[src/rtl/uc_arbiter.sv]
// uc_arbiter: round-robin unit-clause arbiter. Pops at most one head literal per
// cycle from the per-PE implication queues into a one-entry stage, then
// broadcasts it to every PE's UCQ_out only when none of them is full.
//
// Optional feature macro: UCARB_DEDUP_EN
//   defined   -> per-variable (pos, neg) assignment table; duplicates are
//                dropped, contradictions raise a sticky ucarb_conflict.
//   undefined -> no table; every valid literal is broadcast, conflict tied 0.
//
// Ports:
//   clk, rst_n          clock, asynchronous active-low reset
//   UCQ_in_empty        per-PE implication-queue empty
//   UCQ_in2uarb_uc      per-PE head literal (signed, LIT_W bits)
//   ucarb2UCQ_in_pop    one-hot pop to the granted PE (combinational)
//   UCQ_out_full        per-PE UCQ_out full
//   ucarb2UCQ_out_push  broadcast push to all PEs (combinational)
//   ucarb2UCQ_out_uc    broadcast literal (the staged literal)
//   clear               synchronous flush for a new propagation round
//   ucarb_conflict      sticky contradictory-implication flag
//   ucarb_idle          stage empty and all input queues empty
//   bcast_count         saturating count of broadcast literals

`ifndef LIT_IDX_MAX
`define LIT_IDX_MAX 8
`endif

module uc_arbiter #(
  parameter int unsigned NUM_PE  = 4,
  parameter int unsigned LIT_W   = `LIT_IDX_MAX*2,
  parameter int unsigned NUM_VAR = 256
) (
  input  logic                           clk,
  input  logic                           rst_n,
  input  logic [NUM_PE-1:0]              UCQ_in_empty,
  input  logic [NUM_PE-1:0][LIT_W-1:0]   UCQ_in2uarb_uc,
  output logic [NUM_PE-1:0]              ucarb2UCQ_in_pop,
  input  logic [NUM_PE-1:0]              UCQ_out_full,
  output logic                           ucarb2UCQ_out_push,
  output logic [LIT_W-1:0]               ucarb2UCQ_out_uc,
  input  logic                           clear,
  output logic                           ucarb_conflict,
  output logic                           ucarb_idle,
  output logic [15:0]                    bcast_count
);

  localparam int unsigned PE_W = (NUM_PE > 1) ? $clog2(NUM_PE) : 1;
  localparam logic [LIT_W:0] VAR_LIM = (LIT_W+1)'(NUM_VAR);

  logic              stage_v;
  logic [LIT_W-1:0]  stage_lit;
  logic [PE_W-1:0]   rr_ptr;
  logic              conflict_q;

  logic              any_full_c;
  logic              lit_neg_c;
  logic [LIT_W-1:0]  lit_mag_c;
  logic              lit_ok_c;
  logic              dup_c;
  logic              contra_c;
  logic              active_c;
  logic              push_c;
  logic              stage_free_c;
  logic              grant_c;
  logic              gnt_found_c;
  logic [PE_W-1:0]   gnt_idx_c;
  logic [PE_W-1:0]   cand_c;

  // Literal decode: magnitude is the variable index, sign bit is polarity.
  assign any_full_c = |UCQ_out_full;
  assign lit_neg_c  = stage_lit[LIT_W-1];
  assign lit_mag_c  = lit_neg_c ? (~stage_lit + LIT_W'(1)) : stage_lit;
  assign lit_ok_c   = (stage_lit != '0) && ({1'b0, lit_mag_c} < VAR_LIM);

`ifdef UCARB_DEDUP_EN
  localparam int unsigned VIDX_W = $clog2(NUM_VAR);

  logic [NUM_VAR-1:0] asg_pos;
  logic [NUM_VAR-1:0] asg_neg;
  logic [VIDX_W-1:0]  var_idx_c;

  assign var_idx_c = lit_mag_c[VIDX_W-1:0];
  assign dup_c     = lit_ok_c & (lit_neg_c ? asg_neg[var_idx_c] : asg_pos[var_idx_c]);
  assign contra_c  = lit_ok_c & (lit_neg_c ? asg_pos[var_idx_c] : asg_neg[var_idx_c]);
`else
  assign dup_c     = 1'b0;
  assign contra_c  = 1'b0;
`endif

  // Retire decision: invalid/duplicate drop, contradiction holds, else push when nobody is full.
  assign active_c     = stage_v & ~conflict_q & ~clear;
  assign push_c       = active_c & lit_ok_c & ~dup_c & ~contra_c & ~any_full_c;
  assign stage_free_c = ~stage_v | (active_c & (~lit_ok_c | dup_c | push_c));
  assign grant_c      = stage_free_c & ~conflict_q & ~clear & gnt_found_c;

  // Round-robin search starting after rr_ptr; scanning from lowest priority
  // upward lets the highest-priority candidate be the last one written.
  always_comb begin
    gnt_found_c = 1'b0;
    gnt_idx_c   = '0;
    cand_c      = '0;
    for (int k = int'(NUM_PE); k >= 1; k--) begin
      cand_c = PE_W'((int'(rr_ptr) + k) % int'(NUM_PE));
      if (!UCQ_in_empty[cand_c]) begin
        gnt_found_c = 1'b1;
        gnt_idx_c   = cand_c;
      end
    end
  end

  // One-hot pop for the granted PE.
  always_comb begin
    ucarb2UCQ_in_pop = '0;
    if (grant_c) ucarb2UCQ_in_pop[gnt_idx_c] = 1'b1;
  end

  assign ucarb2UCQ_out_push = push_c;
  assign ucarb2UCQ_out_uc   = stage_lit;
  assign ucarb_idle         = ~stage_v & (&UCQ_in_empty);
  assign ucarb_conflict     = conflict_q;

  // Stage and round-robin pointer; a grant refills the stage as it retires.
  always_ff @(posedge clk or negedge rst_n) begin
    if (!rst_n) begin
      stage_v   <= 1'b0;
      stage_lit <= '0;
      rr_ptr    <= PE_W'(NUM_PE - 1);
    end else if (clear) begin
      stage_v   <= 1'b0;
    end else if (grant_c) begin
      stage_v   <= 1'b1;
      stage_lit <= UCQ_in2uarb_uc[gnt_idx_c];
      rr_ptr    <= gnt_idx_c;
    end else if (stage_free_c) begin
      stage_v   <= 1'b0;
    end
  end

  // Saturating broadcast counter.
  always_ff @(posedge clk or negedge rst_n) begin
    if (!rst_n) begin
      bcast_count <= '0;
    end else if (clear) begin
      bcast_count <= '0;
    end else if (push_c && (bcast_count != 16'hFFFF)) begin
      bcast_count <= bcast_count + 16'd1;
    end
  end

`ifdef UCARB_DEDUP_EN
  // Sticky conflict flag and per-variable assignment table.
  always_ff @(posedge clk or negedge rst_n) begin
    if (!rst_n) begin
      conflict_q <= 1'b0;
      asg_pos    <= '0;
      asg_neg    <= '0;
    end else if (clear) begin
      conflict_q <= 1'b0;
      asg_pos    <= '0;
      asg_neg    <= '0;
    end else begin
      if (active_c && contra_c) conflict_q <= 1'b1;
      if (push_c) begin
        if (lit_neg_c) asg_neg[var_idx_c] <= 1'b1;
        else           asg_pos[var_idx_c] <= 1'b1;
      end
    end
  end
`else
  assign conflict_q = 1'b0;
`endif

endmodule

[config.mk]
export PLATFORM = ihp-sg13g2
export DESIGN_NAME = uc_arbiter
export DESIGN_NICKNAME = d
export VERILOG_FILES = /design/src/rtl/uc_arbiter.sv
export SDC_FILE = /design/constraint.sdc
export NUM_CORES = 1
export LEC_CHECK = 0
export BUFFER_PORTS_ARGS = -buffer_cell sg13g2_buf_2
export CAP_MARGIN = 15
export CORE_UTILIZATION = 49
export DETAILED_ROUTE_END_ITERATION = 7
export PLACE_DENSITY = 0.88
export SYNTH_ARGS = -nofsm -noshare
export SYNTH_HDL_FRONTEND = slang
export SYNTH_SLANG_ARGS = --single-unit
[constraint.sdc]
create_clock -name clk -period 1.8 [get_ports clk]
set_input_delay 0.27 -clock clk [delete_from_list [all_inputs] [get_ports clk]]
set_output_delay 0.27 -clock clk [all_outputs]
set_load 0.01 [all_outputs]
[ihp-sg13g2_excerpts/config.mk]
# From ihp-sg13g2/config.mk (excerpt)
# A value set with ?= is a default, which the design's own settings replace.
export DONT_USE_CELLS += \
sg13g2_lgcp_1 \
sg13g2_sighold \
sg13g2_slgcp_1 \
sg13g2_dfrbp_2
export MIN_ROUTING_LAYER    ?= Metal2
export MAX_ROUTING_LAYER    ?= Metal5
[ihp-sg13g2_excerpts/tech.lef]
# From ihp-sg13g2/lef/sg13g2_tech.lef (excerpt)
LAYER Metal1
  TYPE ROUTING ;
  DIRECTION HORIZONTAL ;
  PITCH 0.42 ;
  WIDTH 0.16 ;
END Metal1
LAYER Metal2
  TYPE ROUTING ;
  DIRECTION VERTICAL ;
  PITCH 0.48 ;
  WIDTH 0.20 ;
END Metal2
LAYER Metal3
  TYPE ROUTING ;
  DIRECTION HORIZONTAL ;
  PITCH 0.42 ;
  WIDTH 0.20 ;
END Metal3
LAYER Metal4
  TYPE ROUTING ;
  DIRECTION VERTICAL ;
  PITCH 0.48 ;
  WIDTH 0.20 ;
END Metal4
LAYER Metal5
  TYPE ROUTING ;
  DIRECTION HORIZONTAL ;
  PITCH 0.42 ;
  WIDTH 0.20 ;
END Metal5
# From ihp-sg13g2/lef/sg13g2_stdcell.lef (excerpt)
SITE CoreSite
  CLASS CORE ;
  SIZE 0.48 BY 3.78 ;
END CoreSite
[ihp-sg13g2_excerpts/setRC.tcl]
# From ihp-sg13g2/setRC.tcl (excerpt)
# Resistance in kohm and capacitance in pF, per um of wire. Final timing uses extracted values instead.
set_layer_rc -layer Metal2 -resistance 2.53519E-03 -capacitance 1.69121E-04
set_layer_rc -layer Metal3 -resistance 1.54329E-03 -capacitance 1.82832E-04
set_layer_rc -layer Metal4 -resistance 6.31424E-04 -capacitance 1.66454E-04
set_layer_rc -layer Metal5 -resistance 6.84051E-04 -capacitance 8.57431E-05
set_wire_rc -signal -resistance 2.07259E-03 -capacitance 1.73072E-04
set_wire_rc -clock -resistance 2.48603E-03 -capacitance 1.44812E-04
[ihp-sg13g2_excerpts/cells.lib]
/* Parts of the Liberty data used for synthesis and timing (excerpt, values as in the source). It
   holds, for a selection of cell families, the type with the most instances after synthesis of run
   1. It also covers part of the worst setup path after synthesis of run 1. Delay tables are given
   for some arcs of that path. Everything else is left out. */
/* ihp-sg13g2/lib/sg13g2_stdcell_typ_1p20V_25C.lib */
library (sg13g2_stdcell_typ_1p20V_25C) {
  delay_model : table_lookup;
  capacitive_load_unit (1,pf);
  leakage_power_unit : "1pW";
  time_unit : "1ns";
  voltage_unit : "1V";
  nom_temperature : 25;
  nom_voltage : 1.2;
  operating_conditions (sg13g2_stdcell_typ_1p20V_25C) {
    process : 1;
    temperature : 25;
    voltage : 1.2;
  }
  lu_table_template (TIMING_DELAY_7x7ds1) {
    variable_1 : input_net_transition;
    variable_2 : total_output_net_capacitance;
  }
  cell (sg13g2_a21oi_1) {
    area : 9.072;
    cell_leakage_power : 114.477;
    pin (Y) {
      direction : "output";
      function : "!((A1*A2)+B1)";
      max_capacitance : 0.3;
    }
    pin (A1) {
      direction : "input";
      capacitance : 0.00301392;
    }
    pin (A2) {
      direction : "input";
      capacitance : 0.00304949;
    }
    pin (B1) {
      direction : "input";
      capacitance : 0.00287829;
    }
  }
  cell (sg13g2_buf_8) {
    area : 23.5872;
    pin (X) {
      direction : "output";
      function : "A";
      max_capacitance : 2.4;
      timing () {
        related_pin : "A";
        timing_sense : positive_unate;
        timing_type : combinational;
        cell_fall (TIMING_DELAY_7x7ds1) {
          index_1 ("0.0186, 0.0966, 0.174, 0.3294, 0.6408, 1.263, 2.5074");
          index_2 ("0.001, 0.1872, 0.312, 0.5184, 0.864, 1.44, 2.4");
          values ( \
            "0.0630408, 0.128584, 0.164302, 0.222447, 0.319423, 0.480942, 0.749679", \
            "0.100198, 0.166951, 0.202729, 0.260967, 0.357986, 0.519298, 0.787991", \
            "0.124937, 0.193854, 0.229647, 0.287936, 0.384826, 0.546217, 0.814808", \
            "0.160674, 0.234479, 0.270332, 0.328381, 0.425315, 0.58644, 0.855168", \
            "0.209615, 0.292884, 0.329405, 0.386781, 0.483137, 0.643491, 0.912004", \
            "0.270826, 0.368124, 0.405768, 0.465241, 0.5607, 0.720198, 0.98756", \
            "0.347584, 0.465706, 0.509064, 0.569767, 0.666411, 0.82741, 1.09411" \
          );
        }
      }
    }
    pin (A) {
      direction : "input";
      capacitance : 0.00856578;
    }
  }
  cell (sg13g2_dfrbpq_1) {
    area : 48.9888;
    cell_leakage_power : 510.516;
    pin (Q) {
      direction : "output";
      function : "IQ";
      max_capacitance : 0.3;
    }
    pin (CLK) {
      direction : "input";
      capacitance : 0.00276968;
    }
    pin (D) {
      direction : "input";
      capacitance : 0.00141962;
    }
    pin (RESET_B) {
      direction : "input";
      capacitance : 0.00508666;
    }
    ff (IQ,IQN) {
      clear : "RESET_B'";
      clocked_on : "CLK";
      next_state : "D";
    }
  }
  cell (sg13g2_inv_1) {
    area : 5.4432;
    cell_leakage_power : 63.0032;
    pin (Y) {
      direction : "output";
      function : "!(A)";
      max_capacitance : 0.3;
    }
    pin (A) {
      direction : "input";
      capacitance : 0.00286745;
    }
  }
  cell (sg13g2_mux2_1) {
    area : 18.144;
    cell_leakage_power : 246.339;
    pin (X) {
      direction : "output";
      function : "(!S*A0)+(S*A1)";
      max_capacitance : 0.3;
    }
    pin (A0) {
      direction : "input";
      capacitance : 0.00278055;
    }
    pin (A1) {
      direction : "input";
      capacitance : 0.00288461;
    }
    pin (S) {
      direction : "input";
      capacitance : 0.00505031;
    }
  }
  cell (sg13g2_nor2_1) {
    area : 7.2576;
    cell_leakage_power : 82.9235;
    pin (Y) {
      direction : "output";
      function : "!(A+B)";
      max_capacitance : 0.3;
    }
    pin (A) {
      direction : "input";
      capacitance : 0.00304068;
    }
    pin (B) {
      direction : "input";
      capacitance : 0.00291906;
    }
  }
  cell (sg13g2_or4_1) {
    area : 14.5152;
    pin (X) {
      direction : "output";
      function : "(A+B+C+D)";
      max_capacitance : 0.3;
      timing () {
        related_pin : "A";
        timing_sense : positive_unate;
        timing_type : combinational;
        cell_fall (TIMING_DELAY_7x7ds1) {
          index_1 ("0.0186, 0.0966, 0.174, 0.3294, 0.6408, 1.263, 2.5074");
          index_2 ("0.001, 0.0234, 0.039, 0.0648, 0.108, 0.18, 0.3");
          values ( \
            "0.186325, 0.273292, 0.314355, 0.376627, 0.47518, 0.635858, 0.90263", \
            "0.21251, 0.299456, 0.341238, 0.403, 0.501472, 0.662333, 0.928837", \
            "0.231399, 0.318971, 0.360401, 0.422785, 0.520952, 0.681753, 0.948369", \
            "0.259576, 0.349301, 0.391453, 0.454151, 0.552887, 0.713769, 0.980452", \
            "0.297874, 0.392412, 0.436033, 0.500334, 0.599201, 0.760749, 1.0277", \
            "0.342544, 0.448359, 0.494647, 0.560988, 0.661532, 0.823234, 1.09098", \
            "0.390952, 0.517973, 0.570618, 0.642783, 0.748923, 0.912335, 1.18113" \
          );
        }
      }
    }
    pin (A) {
      direction : "input";
      capacitance : 0.00258785;
    }
    pin (B) {
      direction : "input";
      capacitance : 0.00249715;
    }
    pin (C) {
      direction : "input";
      capacitance : 0.00246439;
    }
    pin (D) {
      direction : "input";
      capacitance : 0.00238229;
    }
  }
}
**The excerpt's cells in the synthesized netlist of run 1**

Instances and area:

| library cell | number | total area (µm²) |
|---|---|---|
| dfrbpq_1 | 35 | 1714.6 |
| mux2_1 | 30 | 544.3 |
| nor2_1 | 18 | 130.6 |
| inv_1 | 8 | 43.5 |
| a21oi_1 | 7 | 63.5 |
| buf_8 | 2 | 47.2 |
| or4_1 | 1 | 14.5 |
| types not in the excerpt (28) | 103 | 1502.3 |
| total | 204 | 4060.6 |

**Cell delays on the worst setup path before layout of run 1**

Ideal clock, no wire load.

- Kind: input to register
- Input arrival: 0.2700 ns

Arcs:

| library cell | timing arc | edges | input slew (ns) | load capacitance (pF) | cell delay (ns) | output arrival (ns) |
|---|---|---|---|---|---|---|
| nor4_2 | A -> Y | fall -> rise | 0.0000 | 0.0031 | 0.1180 | 0.3880 |
| nand2b_1 | B -> Y | rise -> fall | 0.0888 | 0.0081 | 0.0925 | 0.4805 |
| or4_1 | A -> X | fall -> fall | 0.0667 | 0.0036 | 0.2124 | 0.6929 |
| buf_4 | A -> X | fall -> fall | 0.0439 | 0.0261 | 0.0920 | 0.7849 |
| buf_8 | A -> X | fall -> fall | 0.0354 | 0.0300 | 0.0813 | 0.8662 |
| nor4_1 | B -> Y | fall -> rise | 0.0273 | 0.0051 | 0.1626 | 1.0288 |
| mux2_1 | S -> X | rise -> fall | 0.1631 | 0.0014 | 0.1915 | 1.2203 |

- Arrival: 1.2203 ns
- Required time: 1.6782 ns
- Slack: 0.4579 ns

==> summary.txt, run 1 <==
Cells and area
  – Fraction of final layout cells sized beyond drive strength 1: 38.99%
  – Commonest non-fill, non-tap cell in the layout: buf_2
  – Nets@finish: 408
  – Most frequent cells in the layout: 115 x buf_2, 35 x dfrbpq_1, 30 x mux2_1
  – Area Growth Syn to Fin: 28.64%
  – # diodes: 0
  – Non-filler cells in the finished layout: 336

Setup path
  – CP Launch Type: flop
  – Reg-to-reg slack, setup: 0.26 ns
  – Crit Path Max Fanout: 8
  – CP dominant cell by count: buf_2
  – Crit path DAT: 1.33 ns
  – Critical Path RT: 1.53 ns
  – Slowest CP cell: dfrbpq_1
  – CP peak stage delay: 0.25 ns
  – Crit Path Category: reg2out
  – Buf+Inv Stages, Crit Path: 3
  – Delay-heaviest family, CP: buffers and inverters
  – CP Cell Sequence: nor2b_1 -> o21ai_1 -> a221oi_1 -> buf_2 -> buf_1 -> nor3_1 -> buf_2
  – Critical Path End Type: output port

Global routing
  – Largest net degree at the start of global routing: 9
  – Vias in the first global route: 2119
  – Initial antenna violation count: 0
  – First-pass GRT wire length: 14450 um
  – Total GRT Usage: 8.347%
  – Remaining global-route overflow: 0

Worst hold path
  – Worst Hold Class: in2async

Timing
  – Final setup viols: 0
  – Slew @ Worst Pin: 0.3577 ns
  – Worst relative slew slack: 85.73%
  – Fin crit share: 89.03%
  – Hold Fails Final Rpt: 0
  – Min Hold Slack: 0.2690 ns
  – Fin crit period: 1.603 ns
  – Worst setup margin: 0.1975 ns
  – Setup TNS: 0 ns
  – RSZ-0062 raised after global routing: false
  – Setup Skew: 0.007100 ns
  – Final Max Tran Viols: 0
  – Fmax: 624.0 MHz
  – Pins over their fanout limit: 0

Routing
  – DR WL/cell: 27.57 um
  – Post-route ant nets: 0
  – Metal3 WL post-DR: 4356 um
  – DRT iter0 DRCs: 111
  – Wl on Metal2: 4826 um
  – WL Metal4: 79 um
  – Via Count: 1958
  – DRC Markers: 0
  – Number of vias per cell: 5.827
  – WL final: 9263 um
  – DR pass1 iterations: 4

Place
  – Gpl congestion: 0.6052
  – DPL Wire Length: 7736 um
  – IO buf count: 112
  – Inst Count DP: 322
  – Dpl ws: 0.2187 ns

Logic synthesis
  – Yosys cell types: 35
  – Post-synthesis cell count: 204
  – Synthesis Warnings: 1
  – Yosys reg bits: 35
  – Synth Flop Type: dfrbpq_1
  – Netlist Area Pre-Place: 0.004061 mm2
  – Syn nets: 279
  – Sequential share of the synthesized area: 42.23%
  – Syn_area_per_cell: 19.91 um2

Floorplan
  – Core Rows: 23
  – Core area: 0.007887 mm2
  – IO Count: 114
  – Tap cells: 0
  – Die height: 126.0 um
  – Die W: 126.0 um
  – Die Area: 0.01588 mm2
  – Initial Util: 51.48%

Clock tree
  – Worst-path clk slew: 0.04 ns
  – # H-tree levels: 3
  – CTS buffer count: 9
  – Post-CTS setup buffers: 0
  – Hold Buf Count CTS: 0
  – CTS root buffer: buf_4
  – CTS tree: built
  – Clock sink total: 35
  – Skew-Pair Late Insertion Delay: 0.23 ns
  – Buffer depth of the longest clock path: 2
  – Post_cts resized: 0

Run
  – Max Cap Violations: 0

Power
  – P per Cell Area: 497.6 mW/mm2
  – P_leak: 207.3 nW
  – Worst vdd ir: 8.523 mV

Status
  – Status: finished, final reports clean
## cells in the mapped netlist (4+ instances only)
master / n / area share [%]
dfrbpq_1: 35 / 42
mux2_1: 30 / 13
nor2_1: 18 / 3.2
mux4_1: 16 / 15
nor3_1: 11 / 2.5
nor4_1: 11 / 2.9
nor2b_1: 10 / 2.2
inv_1: 8 / 1.1
a21oi_1: 7 / 1.6
o21ai_1: 7 / 1.6
buf_1: 6 / 1.1
and4_1: 4 / 1.4
nand2_1: 4 / 0.71
nand2b_1: 4 / 0.89
## area by class of cell
class                   instances  area [um2]
clock buffers                   9       130.6
clock inverters                 5       27.22
fillers                       349        2664
inverters                       9       50.80
multi-input cells             144        2112
flip-flops and latches         35        1715
tie cells                       1       7.258
repair buffers                133        1181
## worst paths after layout
path	startpoint	end	depth (start not counted)
worst max-delay path	rr_ptr[1]$_DFFE_PN1P_	ucarb2UCQ_in_pop[3]	7
worst min-delay path	rst_n	bcast_count[10]$_DFFE_PN0P_	1
worst max register to register	rr_ptr[1]$_DFFE_PN1P_	ucarb2UCQ_out_uc[1]$_DFFE_PN0P_	7
worst min register to register	ucarb2UCQ_out_uc[7]$_DFFE_PN0P_	ucarb2UCQ_out_uc[7]$_DFFE_PN0P_	1
max in group asynchronous	rst_n	ucarb2UCQ_out_uc[2]$_DFFE_PN0P_	3
min in group clk	ucarb2UCQ_out_uc[7]$_DFFE_PN0P_	ucarb2UCQ_out_uc[7]$_DFFE_PN0P_	1
## per-stage QoR
stage	utilization (%)	power, mW	cell area, um2
3_3_place_gp	64.23	2.213	5066
5_1_grt	66.23	2.711	5224
6_report	66.23	2.599	5224
3_5_place_dp	64.23	2.237	5066
2_1_floorplan	-	1.942	4061
4_1_cts	66.23	2.608	5224
## cell families (layout without fill, tap and decap cells)
family	count (synthesis)	in the layout	synth area share [%]
and+or+nand+nor	80	80	19.17
muxes	46	46	28.42
DFF	35	35	42.23
buffers and inverters	24	156	5.585
AOI/OAI and AO/OA	18	18	4.423
other	1	1	0.1787
## worst reg2reg max path: stages (launching register included)
cell,delay [ns]
dfrbpq_1,0.25
nor2b_1,0.13
o21ai_1,0.07
a221oi_1,0.15
buf_2,0.19
buf_2,0.23
mux4_1,0.28
mux2_1,0.12
## power by group
part           total [mW]  switching (mW)  internal [mW]
Sequential           1.41           0.111           1.30
Combinational       0.816           0.303          0.514
Clock               0.377           0.186          0.191
## routing by layer
layer   up-vias  global-route usage (%)  share of wire [%]
Metal1     1066                       -                  -
Metal2      863                   20.86                 52
Metal3       29                   13.40                 47
Metal4        0                       0               0.85
Metal5        -                       0                  0
## sequential cells by signal (all words and copies together), names as in the netlist
| name | cells |
|---|---|
| bcast_count | 16 |
| rr_ptr | 2 |
| stage_v | 1 |
| ucarb2UCQ_out_uc | 16 |
No activity file was read; power rests on OpenSTA's default activity.
==> run 2: changes to the inputs <==
--- a/config.mk
+++ b/config.mk
@@ -7,9 +7,11 @@
 export LEC_CHECK = 0
 export BUFFER_PORTS_ARGS = -buffer_cell sg13g2_buf_2
 export CAP_MARGIN = 15
+export CORE_MARGIN = 25
 export CORE_UTILIZATION = 49
 export DETAILED_ROUTE_END_ITERATION = 7
 export PLACE_DENSITY = 0.88
+export RECOVER_POWER = 100
 export SYNTH_ARGS = -nofsm -noshare
 export SYNTH_HDL_FRONTEND = slang
 export SYNTH_SLANG_ARGS = --single-unit
==> run 2 against run 1 <==
Effect of this change:
- total power is 0.67% lower
- sequential power hardly changed
- combinational power is 1% lower
- count of clock-buffer cells in the layout stayed put
- cell count is 1.8% higher
- sequential cell count stayed put
- via count is 2.7% higher
- final area is 0.63% lower
- utilization is 0.064 points lower
- sequential share of layout area is 0.21 points higher
- wire length is 9.7% higher
- critical endpoint is now bcast_count[10]$_DFFE_PN0P_
==> summary.txt, run 2 (same netlist as run 1, synthesis figures left out) <==
Global routing
  – First-pass GRT wire length: 14850 um (+2.8%)
  – Remaining global-route overflow: 0 (unchanged)
  – Vias in the first global route: 2160 (+1.9%)
  – Largest net degree at the start of global routing: 9 (unchanged)
  – Total GRT Usage: 6.999% (-1.3 points)
  – Initial antenna violation count: 0 (unchanged)

Floorplan
  – Initial Util: 51.76% (+0.27 points)
  – IO Count: 114 (unchanged)
  – Die W: 141.0 um (+12%)
  – Die height: 141.0 um (+12%)
  – Core Rows: 23 (unchanged)
  – Die Area: 0.01989 mm2 (+25%)
  – Core area: 0.007845 mm2 (-0.53%)
  – Tap cells: 0 (unchanged)

Power
  – P per Cell Area: 497.3 mW/mm2 (about the same)
  – P_leak: 199.6 nW (-3.7%)
  – Tot Pwr: 2.582 mW (-0.67%)
  – Worst vdd ir: 3.879 mV (-54%)

Clock tree
  – Buffer depth of the longest clock path: 2 (unchanged)
  – CTS tree: built
  – Worst-path clk slew: 0.04 ns (about the same)
  – CTS buffer count: 9 (unchanged)
  – CTS root buffer: buf_4
  – Hold Buf Count CTS: 0 (unchanged)
  – # H-tree levels: 3 (unchanged)
  – Skew-Pair Late Insertion Delay: 0.22 ns (about the same)
  – Clock sink total: 35 (unchanged)

Cells and area
  – Register area: 0.001715 mm2 (unchanged)
  – Nets@finish: 414 (+1.5%)
  – # diodes: 0 (unchanged)
  – Fraction of final layout cells sized beyond drive strength 1: 26.32% (-13 points)
  – Non-filler cells in the finished layout: 342 (+1.8%)
  – Final Util: 66.17% (about the same)
  – Commonest non-fill, non-tap cell in the layout: buf_2
  – Multi-input gate area in the final layout: 0.002110 mm2 (about the same)
  – Most frequent cells in the layout: 75 x buf_2, 63 x buf_1, 35 x dfrbpq_1
  – Area Growth Syn to Fin: 27.84%
  – Fill count: 375 (+7.4%)

Setup path
  – Crit Path Category: reg2reg
  – CP peak stage delay: 0.36 ns (+0.11 ns)
  – Crit path DAT: 1.75 ns (+0.42 ns)
  – CP Cell Sequence: nand4_1 -> or4_2 -> nor2_1 -> buf_1 -> nor4_1 -> mux2_1
  – Stages on worst setup path: 6 (-1)
  – R2R depth: 6 (-1)
  – Delay-heaviest family, CP: simple AND/OR/NAND/NOR gates
  – Critical Path End Type: flop
  – Worst Setup SP: bcast_count[0]$_DFFE_PN0P_
  – Crit Path Max Fanout: 7 (-1)
  – Reg-to-Reg End: bcast_count[10]$_DFFE_PN0P_
  – CP Launch Type: flop
  – Buf+Inv Stages, Crit Path: 1 (-2)
  – Critical Path RT: 1.90 ns (+0.37 ns)
  – Reg-to-reg slack, setup: 0.16 ns (-0.10 ns)
  – Crit path to: bcast_count[10]$_DFFE_PN0P_
  – Slowest CP cell: or4_2
  – RR Startpoint: bcast_count[0]$_DFFE_PN0P_

Routing
  – DR pass1 iterations: 4 (unchanged)
  – Post-route ant nets: 0 (unchanged)
  – DRC Markers: 0 (unchanged)
  – Number of vias per cell: 5.877 (+0.85%)
  – Via Count: 2010 (+2.7%)
  – WL final: 10170 um (+9.7%)
  – Metal3 WL post-DR: 5245 um (+20%)
  – Wl on Metal2: 4786 um (-0.83%)
  – DR WL/cell: 29.72 um (+7.8%)
  – DRT iter0 DRCs: 122 (+9.9%)
  – WL Metal4: 133 um (+68%)

Status
  – Status: finished, final reports clean

Timing
  – RSZ-0062 raised after global routing: false
  – Final Max Tran Viols: 0 (unchanged)
  – Fin crit period: 1.643 ns (+0.04040 ns)
  – Worst relative slew slack: 85.28% (-0.45 points)
  – Fmax: 608.7 MHz (-2.5%)
  – Pins over their fanout limit: 0 (unchanged)
  – Final setup viols: 0 (unchanged)
  – Hold Fails Final Rpt: 0 (unchanged)
  – Slew @ Worst Pin: 0.3690 ns (+0.01126 ns)
  – Min Hold Slack: 0.2358 ns (-0.03315 ns)
  – Fin crit share: 91.27% (+2.2 points)
  – Setup Skew: 0.007387 ns (+0.0002873 ns)
  – Setup TNS: 0 ns (unchanged)

Place
  – IO buf count: 112 (unchanged)
  – DPL Wire Length: 8721 um (+13%)
  – Gpl congestion: 0.6161 (+1.8%)
  – Inst Count DP: 326 (+1.2%)

Worst hold path
  – Worst Hold Class: in2reg

Run
  – Max Cap Violations: 0 (unchanged)
[run 2: power by group]
group	total, mW	internal, mW	switching [mW]
registers	1.40	1.30	0.105
logic	0.808	0.489	0.318
clock network	0.373	0.191	0.182
total	2.58	1.98	0.605
[run 2: how the worst min path moves through the flow]
stage | slack (ns) | end | from | depth (start not counted)
floorplan | 0.31 | bcast_count[15]$_DFFE_PN0P_ | bcast_count[15]$_DFFE_PN0P_ | 2
global placement | 0.30 | bcast_count[15]$_DFFE_PN0P_ | bcast_count[15]$_DFFE_PN0P_ | 2
detailed placement | 0.33 | bcast_count[12]$_DFFE_PN0P_ | bcast_count[12]$_DFFE_PN0P_ | 2
CTS | 0.23 | stage_v$_DFFE_PN0P_ | clear | 2
global route | 0.24 | stage_v$_DFFE_PN0P_ | clear | 2
finish | 0.24 | stage_v$_DFFE_PN0P_ | clear | 2
[run 2: metrics by stage]
step	area, um2	setup slack, ns
2_1_floorplan	4061	0.4579
3_3_place_gp	5093	0.3175
3_5_place_dp	5093	0.2188
4_1_cts	5251	0.09372
5_1_grt	5191	0.04255
6_report	5191	0.1571
[run 2: cell type report]
class | instances | share of cell area, %
tie | 1 | 0.1398
timing repair buffer | 139 | 22.19
sequential | 35 | 33.03
clock inverter | 5 | 0.5243
multi-input combinational | 144 | 40.65
inverter | 9 | 0.9437
clock buffer | 9 | 2.517
[run 2: repair_timing]
item | 4_1_cts | 5_1_grt
resized for setup | 0 | 1
setup endpoints to repair | 0 | 4
setup buffers | 0 | 2
[run 2: layer usage]
| metal | GRT usage (%) | vias to the layer above | share of wire [%] |
|---|---|---|---|
| Metal3 | 12.48 | 34 | 52 |
| Metal1 | - | 1079 | - |
| Metal2 | 15.85 | 897 | 47 |
| Metal5 | 0 | - | 0 |
| Metal4 | 0 | 0 | 1.3 |
==> run 3: changes to the inputs <==
==> constraint.sdc (replaced) <==
create_clock -name clk -period 1.7 [get_ports clk]
set_input_delay 0.255 -clock clk [delete_from_list [all_inputs] [get_ports clk]]
set_output_delay 0.255 -clock clk [all_outputs]
set_load 0.05 [all_outputs]
==> run 3 against run 2 <==
Effect of this change:
- wire length grew 4.1%
- clock power grew 6.7%
- final area grew 1.3%
- clock skew is 0.0044 ns lower
- sequential power increased by 6%
- utilization rose by 0.88 points
- via count grew 2.4%
- critical path depth is the same
- count of clock-buffer cells in the layout did not move
- worst setup slack worse by 0.042 ns
- first-iteration DRC count rose by 37%
- hold slack better by 0.018 ns
- critical path type is now reg2out
==> summary.txt, run 3 (same netlist as run 1, synthesis figures left out) <==
Place
  – Gpl congestion: 0.5995 (-2.7%)
  – IO buf count: 112 (unchanged)
  – DPL Wire Length: 9007 um (+3.3%)

Floorplan
  – Die Area: 0.01989 mm2 (unchanged)
  – Die height: 141.0 um (unchanged)
  – Tap cells: 0 (unchanged)
  – Initial Util: 51.76% (unchanged)
  – IO Count: 114 (unchanged)
  – Core Rows: 23 (unchanged)
  – Die W: 141.0 um (unchanged)
  – Core area: 0.007845 mm2 (unchanged)

Cells and area
  – Area Growth Syn to Fin: 29.54%
  – Fraction of final layout cells sized beyond drive strength 1: 28.61% (+2.3 points)
  – Multi-input gate area in the final layout: 0.002128 mm2 (+0.86%)
  – Most frequent cells in the layout: 80 x buf_2, 62 x buf_1, 34 x dfrbpq_1
  – Register area: 0.001716 mm2 (+0.11%)
  – Fill count: 387 (+3.2%)
  – Nets@finish: 418 (+0.97%)
  – Commonest non-fill, non-tap cell in the layout: buf_2
  – # diodes: 0 (unchanged)

Setup path
  – Delay-heaviest family, CP: simple AND/OR/NAND/NOR gates
  – CP peak stage delay: 0.21 ns (-0.15 ns)
  – CP dominant cell by count: nor3_1
  – Crit Path Category: reg2out
  – Critical Path End Type: output port
  – Buf+Inv Stages, Crit Path: 1 (unchanged)
  – Slowest CP cell: dfrbpq_1
  – CP Cell Sequence: nor4_1 -> a21oi_1 -> nor3_1 -> a21o_2 -> nor3_1 -> buf_2
  – Crit path DAT: 1.33 ns (-0.42 ns)
  – CP Launch Type: flop
  – Critical Path RT: 1.44 ns (-0.46 ns)
  – Crit Path Max Fanout: 7 (unchanged)

Routing
  – Wl on Metal2: 5223 um (+9.1%)
  – DR WL/cell: 30.58 um (+2.9%)
  – Via Count: 2059 (+2.4%)
  – WL Metal4: 166 um (+25%)
  – Metal3 WL post-DR: 5189 um (-1.1%)
  – Number of vias per cell: 5.951 (+1.3%)
  – DRC Markers: 0 (unchanged)
  – DRT iter0 DRCs: 167 (+37%)
  – Post-route ant nets: 0 (unchanged)
  – WL final: 10580 um (+4.1%)
  – DR pass1 iterations: 4 (unchanged)

Timing
  – Fin crit period: 1.585 ns
  – Final setup viols: 0 (unchanged)
  – Slew @ Worst Pin: 0.2417 ns (-0.1274 ns)
  – Final Max Tran Viols: 0 (unchanged)
  – Setup Skew: 0.002954 ns (-0.004433 ns)
  – RSZ-0062 raised after global routing: false
  – Fmax: 631.1 MHz
  – Pins over their fanout limit: 0 (unchanged)
  – Min Hold Slack: 0.2536 ns (+0.01777 ns)
  – Worst relative slew slack: 90.36% (+5.1 points)
  – Hold Fails Final Rpt: 0 (unchanged)
  – Fin crit share: 93.21%

Global routing
  – Total GRT Usage: 7.275% (+0.28 points)
  – Largest net degree at the start of global routing: 9 (unchanged)
  – Vias in the first global route: 2113 (-2.2%)
  – First-pass GRT wire length: 15360 um (+3.4%)
  – Initial antenna violation count: 0 (unchanged)
  – Remaining global-route overflow: 0 (unchanged)

Clock tree
  – Skew-Pair Late Insertion Delay: 0.22 ns (about the same)
  – CTS root buffer: buf_4
  – Worst-path clk slew: 0.04 ns (about the same)
  – CTS buffer count: 9 (unchanged)
  – CTS tree: built
  – Clock sink total: 35 (unchanged)
  – # H-tree levels: 3 (unchanged)
  – Buffer depth of the longest clock path: 2 (unchanged)
  – Hold Buf Count CTS: 0 (unchanged)

Worst hold path
  – Worst Hold Class: in2async

Power
  – P per Cell Area: 580.7 mW/mm2 (+17%)
  – P_leak: 193.9 nW (-2.8%)
  – Worst vdd ir: 7.193 mV (+85%)
  – Tot Pwr: 3.054 mW (+18%)

Status
  – Status: finished, final reports clean

Run
  – Max Cap Violations: 0 (unchanged)
-- run 3: area by class of cell --
cell class / instances / area share (%)
clock buffers: 9 / 2.484
tie cells: 1 / 0.1380
clock inverters: 5 / 0.5174
multi-input cells: 144 / 40.46
inverters: 9 / 0.9658
flip-flops and latches: 35 / 32.63
repair buffers: 143 / 22.80
-- run 3: power by group --
part / total, mW / internal, mW / switching [mW]
Combinational: 1.17 / 0.537 / 0.628
Clock: 0.398 / 0.203 / 0.196
Sequential: 1.49 / 1.37 / 0.117
-- run 3: routing by layer --
metal | global-route usage (%) | up-vias | part of all wire [%]
Metal2 | 17.30 | 930 | 49
Metal4 | 0 | 0 | 1.6
Metal5 | 0 | - | 0
Metal3 | 12.33 | 46 | 49
Metal1 | - | 1083 | -
-- run 3: what timing repair did --
action | 4_1_cts | 5_1_grt
gates resized for setup | 1 | 6
setup endpoints to repair | 1 | 4
setup buffers | 0 | 5
cloned | 0 | 0
pin swaps | 0 | 1
-- run 3: path summary, 6_finish.rpt --
| check | slack, ns | startpoint | cells past startpoint | to |
|---|---|---|---|---|
| max | 0.12 | ucarb2UCQ_out_uc[12]$_DFFE_PN0P_ | 6 | ucarb2UCQ_in_pop[2] |
| min reg2reg | 0.33 | bcast_count[15]$_DFFE_PN0P_ | 2 | bcast_count[15]$_DFFE_PN0P_ |
| min | 0.25 | rst_n | 1 | bcast_count[4]$_DFFE_PN0P_ |
| max reg2reg | 0.16 | ucarb2UCQ_out_uc[12]$_DFFE_PN0P_ | 7 | ucarb2UCQ_out_uc[4]$_DFFE_PN0P_ |
| min in group clk | 0.33 | bcast_count[15]$_DFFE_PN0P_ | 2 | bcast_count[15]$_DFFE_PN0P_ |
| max in group asynchronous | 0.95 | rst_n | 3 | ucarb2UCQ_out_uc[12]$_DFFE_PN0P_ |
-- run 3: worst reg2reg max path, stage by stage, from the launching register on --
cell,delay [ns]
dfrbpq_1,0.21
nor4_1,0.16
a21oi_1,0.13
nor3_1,0.18
a21o_2,0.21
buf_1,0.11
buf_1,0.22
mux2_1,0.22
-- run 3: stage by stage --
stage | setup TNS [ns] | cells | cell area, um2 | setup slack, ns | util (%)
after global routing | 0 | 346 | 5260 | 0.02391 | 67.04
after detailed placement | 0 | 328 | 5126 | 0.1405 | 65.33
after CTS | 0 | 342 | 5289 | 0.001668 | 67.41
final | 0 | 346 | 5260 | 0.1155 | 67.04
after floorplan | -0.03960 | 204 | 4061 | -0.009900 | -
after global placement | 0 | 327 | 5118 | 0.2466 | 65.24
